[src/rtl/apb_master_bridge.sv]
// APB requester: accepts one command at a time, decodes the target slave from the
// top address bits, runs SETUP/ACCESS and returns a one-cycle response strobe.
module apb_master_bridge #(
    parameter int unsigned DATA_WDTH  = 32,
    parameter int unsigned ADDR_WDTH  = 8,
    parameter int unsigned NUM_SLAVES = 2,
    parameter int unsigned TIMEOUT    = 15
) (
    input  logic                            pclk,
    input  logic                            preset,
    input  logic                            cmd_valid,
    output logic                            cmd_ready,
    input  logic                            cmd_write,
    input  logic [ADDR_WDTH-1:0]            cmd_addr,
    input  logic [DATA_WDTH-1:0]            cmd_wdata,
    output logic                            rsp_valid,
    output logic [DATA_WDTH-1:0]            rsp_rdata,
    output logic                            rsp_err,
    output logic                            rsp_timeout,
    output logic [NUM_SLAVES-1:0]           psel,
    output logic                            penable,
    output logic                            pwrite,
    output logic [ADDR_WDTH-1:0]            paddr,
    output logic [DATA_WDTH-1:0]            pwdata,
    input  logic [NUM_SLAVES*DATA_WDTH-1:0] prdata,
    input  logic [NUM_SLAVES-1:0]           pready,
    input  logic [NUM_SLAVES-1:0]           pslverr
);

    localparam int unsigned SEL_W = $clog2(NUM_SLAVES);

    typedef enum logic [1:0] {
        IDLE   = 2'b00,
        SETUP  = 2'b01,
        ACCESS = 2'b10
    } state_e;

    state_e                  state_q, state_d;
    logic                    rdy_en_q;
    logic [7:0]              cnt_q, cnt_d;
    logic [SEL_W-1:0]        idx_q, idx_d;
    logic [NUM_SLAVES-1:0]   psel_q, psel_d;
    logic                    penable_q, penable_d;
    logic                    pwrite_q, pwrite_d;
    logic [ADDR_WDTH-1:0]    paddr_q, paddr_d;
    logic [DATA_WDTH-1:0]    pwdata_q, pwdata_d;
    logic                    rsp_valid_q, rsp_valid_d;
    logic [DATA_WDTH-1:0]    rsp_rdata_q, rsp_rdata_d;
    logic                    rsp_err_q, rsp_err_d;
    logic                    rsp_timeout_q, rsp_timeout_d;

    logic [SEL_W-1:0]        cmd_idx;
    logic                    sel_ready;
    logic                    sel_err;
    logic [DATA_WDTH-1:0]    sel_rdata;

    // Only the addressed slave's handshake and data are ever looked at.
    assign cmd_idx   = cmd_addr[ADDR_WDTH-1 -: SEL_W];
    assign sel_ready = pready[idx_q];
    assign sel_err   = pslverr[idx_q];
    assign sel_rdata = prdata[idx_q*DATA_WDTH +: DATA_WDTH];

    // cmd_ready stays low during reset and until the first edge after release.
    assign cmd_ready = rdy_en_q && (state_q == IDLE);

    assign psel        = psel_q;
    assign penable     = penable_q;
    assign pwrite      = pwrite_q;
    assign paddr       = paddr_q;
    assign pwdata      = pwdata_q;
    assign rsp_valid   = rsp_valid_q;
    assign rsp_rdata   = rsp_rdata_q;
    assign rsp_err     = rsp_err_q;
    assign rsp_timeout = rsp_timeout_q;

    // Enable cmd_ready from the first clock edge after reset release.
    always_ff @(posedge pclk or posedge preset) begin
        if (preset) rdy_en_q <= 1'b0;
        else        rdy_en_q <= 1'b1;
    end

    // State and registered bus/response outputs.
    always_ff @(posedge pclk or posedge preset) begin
        if (preset) begin
            state_q       <= IDLE;
            cnt_q         <= '0;
            idx_q         <= '0;
            psel_q        <= '0;
            penable_q     <= 1'b0;
            pwrite_q      <= 1'b0;
            paddr_q       <= '0;
            pwdata_q      <= '0;
            rsp_valid_q   <= 1'b0;
            rsp_rdata_q   <= '0;
            rsp_err_q     <= 1'b0;
            rsp_timeout_q <= 1'b0;
        end else begin
            state_q       <= state_d;
            cnt_q         <= cnt_d;
            idx_q         <= idx_d;
            psel_q        <= psel_d;
            penable_q     <= penable_d;
            pwrite_q      <= pwrite_d;
            paddr_q       <= paddr_d;
            pwdata_q      <= pwdata_d;
            rsp_valid_q   <= rsp_valid_d;
            rsp_rdata_q   <= rsp_rdata_d;
            rsp_err_q     <= rsp_err_d;
            rsp_timeout_q <= rsp_timeout_d;
        end
    end

    // Next-state and next-output decode for the IDLE/SETUP/ACCESS sequence.
    always_comb begin
        state_d       = state_q;
        cnt_d         = cnt_q;
        idx_d         = idx_q;
        psel_d        = psel_q;
        penable_d     = penable_q;
        pwrite_d      = pwrite_q;
        paddr_d       = paddr_q;
        pwdata_d      = pwdata_q;
        rsp_valid_d   = 1'b0;
        rsp_rdata_d   = rsp_rdata_q;
        rsp_err_d     = rsp_err_q;
        rsp_timeout_d = rsp_timeout_q;

        case (state_q)
            IDLE: begin
                if (cmd_valid && cmd_ready) begin
                    state_d         = SETUP;
                    pwrite_d        = cmd_write;
                    paddr_d         = cmd_addr;
                    pwdata_d        = cmd_wdata;
                    idx_d           = cmd_idx;
                    psel_d          = '0;
                    psel_d[cmd_idx] = 1'b1;
                    penable_d       = 1'b0;
                    cnt_d           = '0;
                end
            end
            SETUP: begin
                state_d   = ACCESS;
                penable_d = 1'b1;
            end
            ACCESS: begin
                // A ready on the limit edge still completes normally.
                if (sel_ready) begin
                    state_d       = IDLE;
                    psel_d        = '0;
                    penable_d     = 1'b0;
                    rsp_valid_d   = 1'b1;
                    rsp_err_d     = sel_err;
                    rsp_timeout_d = 1'b0;
                    rsp_rdata_d   = pwrite_q ? '0 : sel_rdata;
                end else if (cnt_q == 8'(TIMEOUT - 1)) begin
                    state_d       = IDLE;
                    psel_d        = '0;
                    penable_d     = 1'b0;
                    rsp_valid_d   = 1'b1;
                    rsp_err_d     = 1'b1;
                    rsp_timeout_d = 1'b1;
                    rsp_rdata_d   = '0;
                end else begin
                    cnt_d = cnt_q + 8'd1;
                end
            end
            default: begin
                state_d   = IDLE;
                psel_d    = '0;
                penable_d = 1'b0;
            end
        endcase
    end

endmodule

[config.mk]
export PLATFORM = asap7
export DESIGN_NAME = apb_master_bridge
export DESIGN_NICKNAME = d
export VERILOG_FILES = /design/src/rtl/apb_master_bridge.sv
export SDC_FILE = /design/constraint.sdc
export NUM_CORES = 1
export LEC_CHECK = 0
export BUFFER_PORTS_ARGS = -buffer_cell BUFx4_ASAP7_75t_R
export CAP_MARGIN = 10
export CORE_MARGIN = 2
export CORE_UTILIZATION = 50
export CORNER = TC
export DETAILED_ROUTE_END_ITERATION = 10
export GPL_TIMING_DRIVEN = 0
export PLACE_DENSITY = 0.78
export SLEW_MARGIN = 15
export SYNTH_ARGS = -nofsm -noshare
export SYNTH_HDL_FRONTEND = slang
export SYNTH_SLANG_ARGS = --single-unit
[constraint.sdc]
# times in ps, capacitances in fF
create_clock -name pclk -period 507 [get_ports pclk]
set_input_delay 0 -clock pclk [delete_from_list [all_inputs] [get_ports pclk]]
set_output_delay 0 -clock pclk [all_outputs]
set_load 2 [all_outputs]
; Yosys cells after proc, flatten, opt, wreduce, memory -nomap -nowiden
; Cells that the tools add are included.
[totals]
reg_bits = 91
inputBits = 112
out_inout_bits = 80
elab_cells = 66
[op_classes]
n_addsub = 1
n_lt_le_gt_ge = 3
n_eq_ne = 7
shift = 1
n_mux = 29
n_bitwise = 1
n_reduce_logical = 11
[op_table]
columns = cell, count
row1 = 32-bit 2-to-1 mux, 3
row2 = 64-bit by 7-bit indexed part select with 32-bit output, 1
row3 = 8-bit 2-to-1 mux, 3
row4 = 8-bit case mux with 2 select lines, 1
row5 = 1-bit 2-to-1 mux, 14
row6 = 2-bit case mux with 3 select lines, 2
row7 = 8-bit by 1-bit adder with 8-bit output (second input constant), 1
row8 = 8-bit by 4-bit equality test with 1-bit output (second input constant), 1
row9 = 2-bit 2-to-1 mux, 4
row10 = 2-bit AND reduction, 3
row11 = 1-bit by 2-bit less-than comparator with 1-bit output (second input constant), 2
row12 = 2-bit inequality test (second input constant), 2
row13 = 4-bit AND reduction, 1
row14 = 2-bit nonzero test, 2
row15 = 1-bit logical AND, 3
row16 = 3-bit inequality test (second input constant), 1
row17 = 1-bit case mux with 3 select lines, 1
row18 = 3-bit AND reduction, 1
row19 = 2-bit by 1-bit equality test with 1-bit output (second input constant), 1
row20 = 2-bit equality test (second input constant), 1
row21 = 2-bit zero test, 1
row22 = 2-bit by 1-bit inequality test with 1-bit output (second input constant), 1
row23 = 1-bit demux with 1-bit select, 1
row24 = 1-bit greater-or-equal comparator (second input constant), 1
row25 = 1-bit NOT, 1

; Logic depth before layout (Yosys ltp)
; Gate-level depths: netlist of the first run.
[logic_depth]
depth_word = 6
depth_mapped = 7
ltp_nobuf = 5

; Least setup slack after synthesis of the first run
; Ideal clock, no wire load.
[synth_path]
path_type = reg2reg
from = register cnt_q[0]
to = register cnt_q[5]
setup_ps = 28.6
t_arrival_ps = 246.5
required_time_ps = 478.4
setup_slack_ps = 231.9
path_stages_with_launch = 7
n_path_buf = 1
period_less_slack_ps = 275.1
cell_sequence = DFFASRHQNx1 > AND5x1 > AO221x2 > OR2x2 > BUFx6f > OR4x1 > OAI21x1
[synth_between]
elab_chain_len = 4
elab_cells_between_ends = 7
cone_classes = add/sub (1) / eq/ne (2) / mux (3) / reduce/logical (1)
[synth_rtl]
columns = item, line
row1 = start: declaration, 40  ; logic [7:0] cnt_q, cnt_d;
row2 = start signal: assignment, 99  ; cnt_q <= cnt_d;
row3 = 8-bit by 1-bit adder with 8-bit output, 165  ; cnt_d = cnt_q + 8'd1;
row4 = 8-bit 2-to-1 mux, 156  ; end else if (cnt_q == 8'(TIMEOUT - 1)) begin
row5 = 8-bit 2-to-1 mux, 148  ; if (sel_ready) begin
row6 = 8-bit case mux with 2 select lines, 128  ; case (state_q)
; Parallel ways exist; a longest one is shown, timed or not. The select of a mux whose other input is x is not followed.
; A chain may end at the register's enable or synchronous reset.

; Worst setup path in the final report of the first run
[layout_path]
from = register state_q[0]
to = register pwdata_q[21], in the netlist pwdata[21]
[layout_between]
elab_chain_len = 4
[layout_rtl]
columns = item, line
row1 = start: declaration, 38  ; state_e state_q, state_d;
row2 = start signal: assignment, 98  ; state_q <= state_d;
row3 = 2-bit zero test (*), "64, 128"
row4 = 1-bit logical AND, 64  ; assign cmd_ready = rdy_en_q && (state_q == IDLE);
row5 = 1-bit logical AND, 130  ; if (cmd_valid && cmd_ready) begin
row6 = 2-bit AND reduction (no source line) (*), --
row7 = end signal: assignment, 105  ; pwdata_q <= pwdata_d;
row8 = end: declaration, 46  ; logic [DATA_WDTH-1:0] pwdata_q, pwdata_d;
; Every way passes the cells marked *; elsewhere a longest branch is shown, timed or not.

==> impl_metrics.tcl, run 1 <==
set metrics [dict create \
    status "completed" \
    slowest_stage "DFFASRHQNx1" \
    wl_per_cell_um 2.20 \
    ys_warn_count 1 \
    drv_cap 0 \
    drive_gt1_share_pct 53.0 \
    p_per_area_nw_per_um2 10300 \
    wl_m2_um 657 \
    grt_pass1_wl_um 3440 \
    path_cells "AND3x1, BUFx2, NAND2x1, BUFx2, BUFx2, OA21x2, BUFx2" \
    cts_num_sinks 89 \
    holdWs_ps 7.33 \
    antenna_cells 0 \
    viasPerCell 6.51 \
    grt_pass1_vias 6262 \
    path_buf_inv 4 \
    max_stage_delay_ps 78 \
    io_pins 192 \
    die_h_um 15.4 \
    fin_crit_sh_pct 63.8 \
    mostFrequentLayoutCells "BUFx4 (200), BUFx2 (199), AO21x1 (108)" \
    syn_inst 473 \
    wl_m3_um 1050 \
    n_fill_cell 549 \
    ys_seq_elements 89 \
    cts.clk_slew.worst_paths_ps 27 \
    p_leak_nw 84.7 \
    critPathArrivalTime_ps 374 \
    area_delta_synth_final_pct 61.8 \
    final.setup.tns_ps 0 \
    seq_area_frac_synth_pct 51.9 \
    vias 6616 \
    io_buffer_count 191 \
    grt_max_degree 37 \
    synth_ff_type "DFFASRHQNx1" \
    setup.worst_path.class "flip-flop to flip-flop" \
    dr.pass1.iters 3 \
    grt_overflow 0 \
    drt_iter0_drc 122 \
    row_count 41 \
    final_nets 1042 \
    die_x_um 15.4 \
    drc_errors 0 \
    skew_ps 4.47 \
    numCtsBuffers 9 \
    clk_latency_ps 66 \
    max_slew_margin_pct 55.3 \
    cts_tree "done" \
    rsz0062_at_grt "false" \
    syn-mean-instance-area_sq_um 0.137 \
    wirelength_um 2230 \
    finalCriticalPeriod_ps 324 \
    path_max_fanout 10 \
    hpwlAfterDp_um 1500 \
    ant_nets 0 \
    fp.dieArea_sq_um 237 \
    wl_m4_um 340 \
    htree_levels 3 \
    cp_top_family "buffers and inverters" \
    start_kind "flip-flop" \
    finalSetupViolations 0 \
    cp-end-kind "flip-flop" \
    final_common_cell "BUFx4" \
    syn_area_sq_um 65.0 \
    worst_hold_path_type "input port to flip-flop" \
    clock-root-buffer "BUFx4" \
    clockBufferDepth 2 \
    grt_usage_pct 11.3 \
    cp.required_ps 557 \
    fmaxAchievable_mhz 3090 \
    hold_violations 0 \
    routabilityCongestion 0.581 \
    synth_cell_types 27 \
    vdd_drop_max_v 0.00416 \
    slew_viol_final 0 \
    post-cts-setup-buffers 0 \
    synthArstFlopShare_pct 100 \
    worstMarginPinSlew_ps 143 \
    crit_top_cell "BUFx2" \
    core_area_sq_um 126 \
    initial_core_util_pct 51.8 \
]
final cells by class:
class                           instances  area [sq um]  area share, %
Clock inverter                          3         0.262          0.250
Multi-Input combinational cell        258          24.5           23.3
Timing Repair Buffer                  357          32.0           30.5
Buffer                                 36          2.77           2.63
Sequential cell                        89          33.7           32.1
Tie cell                               90          3.94           3.74
Tap cell                               82          2.39           2.27
Clock buffer                           13          1.55           1.47
Inverter                               89          3.95           3.76
sequential cells by signal, summed over array words and instances, names as in the netlist:
register and flops:
rsp_err 1, rsp_rdata 32, pwdata 32, cnt_q 8, rdy_en_q 1, rsp_timeout 1
rsp_valid 1, penable 1, psel 2, state_q 1, paddr 8, pwrite 1
power by group:
group / switching (mW) / total [mW] / internal (mW)
Clock: 0.0727 / 0.131 / 0.0583
Sequential: 0.0317 / 0.336 / 0.305
Combinational: 0.282 / 0.618 / 0.336
Total: 0.386 / 1.09 / 0.699
Yosys cell counts, drive strengths merged (4+ instances only):
| cell type | instances | area [sq um] |
|---|---|---|
| AOI21 | 4 | 0.467 |
| OR4 | 4 | 0.408 |
| BUF | 36 | 2.77 |
| AO21 | 108 | 9.45 |
| NAND2 | 5 | 0.437 |
| AND4 | 32 | 3.27 |
| AND2 | 38 | 3.38 |
| INV | 89 | 3.92 |
| OA21 | 43 | 4.39 |
| DFFASRHQN | 89 | 33.7 |
| OAI21 | 5 | 0.583 |
worst paths after layout:
kind	slack (ps)	start	end	cells past startpoint
min in group asynchronous	9	preset	pwdata[23]$_DFFE_PP0P_	6
max reg2reg	183	state_q[0]$_DFFE_PP0P_	pwdata[21]$_DFFE_PP0P_	7
min reg2reg	60	cnt_q[7]$_DFFE_PP0P_	cnt_q[7]$_DFFE_PP0P_	1
max	183	state_q[0]$_DFFE_PP0P_	pwdata[21]$_DFFE_PP0P_	7
max in group asynchronous	426	preset	rsp_rdata[0]$_DFFE_PP0P_	6
min	7	prdata[19]	rsp_rdata[19]$_DFFE_PP0P_	5
per-layer routing:
metal	track usage (%)	vias up	share of wire (%)
M5	6.36	2	8.4
M2	21.5	3403	29
M6	0	2	0
M3	22.5	678	47
M7	0	-	0
M1	-	2385	-
M4	5.63	146	15
through the flow:
step	setup WS, ps	power [mW]	cell area [sq um]	instances	util (%)
after floorplan	232	0.682	68.9	562	-
after global placement	190	0.887	90.8	835	72.3
after detailed placement	216	0.893	91.4	837	72.8
after CTS	193	1.07	105	1017	83.8
after global routing	177	1.12	105	1017	83.8
final	183	1.09	105	1017	83.8
worst register-to-register path, delay by kind of cell (launching register included):
| kind | cells | stage delay [ps] |
|---|---|---|
| flip-flops | 1 | 78 |
| AO/OA/AOI/OAI | 1 | 31 |
| buffers and inverters | 4 | 137 |
| AND/OR/NAND/NOR | 2 | 61 |
cell families after synthesis:
group                  synth area share (%)
and+or+nand+nor                        13.2
other                                0.0673
DFF                                    51.9
buffers and inverters                  10.3
AOI/OAI and AO/OA                      24.5
timing repair:
| action | 4_1_cts | 5_1_grt |
|---|---|---|
| hold endpoints to repair | 109 | 0 |
| hold buffers | 164 | 0 |
| gates resized for setup | 0 | 0 |
| setup endpoints to repair | 0 | 0 |
Note: power is estimated with default switching activity, not from simulation.
==> run 2, diff against run 1 <==
--- a/config.mk
+++ b/config.mk
@@ -8,11 +8,11 @@
 export BUFFER_PORTS_ARGS = -buffer_cell BUFx4_ASAP7_75t_R
 export CAP_MARGIN = 10
 export CORE_MARGIN = 2
-export CORE_UTILIZATION = 50
+export CORE_UTILIZATION = 46
 export CORNER = TC
 export DETAILED_ROUTE_END_ITERATION = 10
 export GPL_TIMING_DRIVEN = 0
-export PLACE_DENSITY = 0.78
+export PLACE_DENSITY = 0.75
 export SLEW_MARGIN = 15
 export SYNTH_ARGS = -nofsm -noshare
 export SYNTH_HDL_FRONTEND = slang
==> constraint.sdc (replaced) <==
# times in ps, capacitances in fF
create_clock -name pclk -period 270 [get_ports pclk]
set_input_delay 0 -clock pclk [delete_from_list [all_inputs] [get_ports pclk]]
set_output_delay 0 -clock pclk [all_outputs]
set_load 2 [all_outputs]
==> run 2 against run 1 <==
Die area up 6.4%. Sequential share of layout area fell by 0.48 points. Global-route usage down 1.2 points. Critical endpoint is now cnt_q[7]$_DFFE_PP0P_.
==> impl_metrics.tcl, run 2 (same netlist as run 1, synthesis figures left out) <==
set metrics [dict create \
    instances_no_fill 1035 \
    mostFrequentLayoutCells "BUFx4 (200), BUFx2 (197), AO21x1 (108)" \
    grt_pass1_wl_um 3250 \
    die_x_um 15.9 \
    setup.worst_path.class "flip-flop to flip-flop" \
    clockBufferDepth 2 \
    fin_crit_sh_pct 99.6 \
    place_ws_ps -22.6 \
    wl_per_cell_um 2.05 \
    hpwlAfterDp_um 1450 \
    cp.required_ps 317 \
    numCtsBuffers 9 \
    max_slew_margin_pct 56.3 \
    antenna_cells 0 \
    seqCellArea_sq_um 33.7 \
    wirelength_um 2120 \
    worst_hold_path_type "input port to flip-flop" \
    cts_num_sinks 89 \
    fin_util_pct 77.8 \
    routabilityCongestion 0.585 \
    grt_overflow 0 \
    clk_latency_ps 66 \
    start_kind "flip-flop" \
    drive_gt1_share_pct 54.0 \
    die_h_um 15.9 \
    fmaxAchievable_mhz 3720 \
    fp.dieArea_sq_um 252 \
    drv_cap 0 \
    area_delta_synth_final_pct 64.2 \
    drc_errors 0 \
    hold_violations 0 \
    drt_iter0_drc 125 \
    rsz0062_at_grt "true" \
    cts_tree "done" \
    worstMarginPinSlew_ps 140 \
    clock-root-buffer "BUFx4" \
    slew_viol_final 0 \
    initial_core_util_pct 47.4 \
    htree_levels 3 \
    p_leak_nw 87.4 \
    grt_pass1_vias 6291 \
    multi_input_area_sq_um 24.7 \
    core_area_sq_um 137 \
    worst_slack_ps 1.01 \
    io_pins 192 \
    io_buffer_count 191 \
    place_inst 841 \
    viasPerCell 6.23 \
    grt_usage_pct 10.1 \
    n_fill_cell 669 \
    final_nets 1056 \
    final_common_cell "BUFx4" \
    status "completed" \
    vdd_drop_max_v 0.00815 \
    p_per_area_nw_per_um2 18800 \
    path_max_fanout 5 \
    finalSetupViolations 0 \
    row_count 43 \
    ant_nets 0 \
    vias 6450 \
    finalCriticalPeriod_ps 269 \
    grt_max_degree 34 \
    dr.pass1.iters 4 \
    skew_ps 4.89 \
    cts.clk_slew.worst_paths_ps 27 \
    critPathArrivalTime_ps 316 \
    cp-end-kind "flip-flop" \
]
## run 2: cell count changes in the layout (fill, tap and decap cells not counted), moves of 2 or more
cell     delta
BUFx3      +17
BUFx8       -2
BUFx2       -2
NAND2x1     -2
NAND2x2     +2
## run 2: through the flow
stage          area (sq um)  power (mW)  hold WS [ps]  TNS [ps]
4_1_cts                 106        1.99          6.77     -40.9
3_5_place_dp           91.6        1.68          33.7      -729
5_1_grt                 107        2.08          2.66     -14.7
2_1_floorplan          68.9        1.28          8.55    -0.932
6_report                107        2.01          7.81         0
3_3_place_gp           90.9        1.66          34.6     -4998
## run 2: timing repair
action	4_1_cts	5_1_grt
setup buffers	8	5
endpoints found under the hold margin	109	0
gates resized for setup	3	7
hold buffers	164	0
cloned	0	1
endpoints found under the setup margin	56	37
pin swaps	0	9
## run 2: worst paths after layout
path | start | endpoint | slack, ps | cells past startpoint
max reg2reg | paddr[7]$_DFFE_PP0P_ | cnt_q[7]$_DFFE_PP0P_ | 1 | 7
min reg2reg | rsp_timeout$_DFFE_PP0P_ | rsp_timeout$_DFFE_PP0P_ | 60 | 1
min in group asynchronous | preset | pwdata[22]$_DFFE_PP0P_ | 15 | 6
max | paddr[7]$_DFFE_PP0P_ | cnt_q[7]$_DFFE_PP0P_ | 1 | 7
max in group asynchronous | preset | pwdata[7]$_DFFE_PP0P_ | 187 | 6
min | prdata[4] | rsp_rdata[4]$_DFFE_PP0P_ | 8 | 5
## run 2: layout make-up
cell class | count | share of cell area, %
Tie cell | 90 | 3.69
Tap cell | 86 | 2.35
Clock buffer | 15 | 1.52
Inverter | 89 | 3.71
Clock inverter | 1 | 0.0819
Multi-Input combinational cell | 258 | 23.1
Timing Repair Buffer | 371 | 31.3
Buffer | 36 | 2.69
Sequential cell | 89 | 31.6
## run 2: routing by layer
layer  routed length, um  global-route usage [%]  vias up
M6                     0                       0        0
M7                     0                       0        -
M1                     -                       -     2413
M5                   124                    3.63        0
M2                   693                    19.9     3445
M4                   292                    5.29      110
M3                  1010                    20.7      482
## run 2: critical path, cell delays in order, from the launching register on
cell and delay (ps):
DFFASRHQNx1 63, BUFx6f 24, AND2x4 19, AO221x2 44
OR2x2 32, BUFx6f 21, OR4x1 37, OAI21x1 10
## run 2: report_power, final
part,leakage (nW),switching [mW],internal [mW]
registers,15.1,0.0560,0.572
logic,70.2,0.520,0.627
clock network,2.06,0.129,0.107
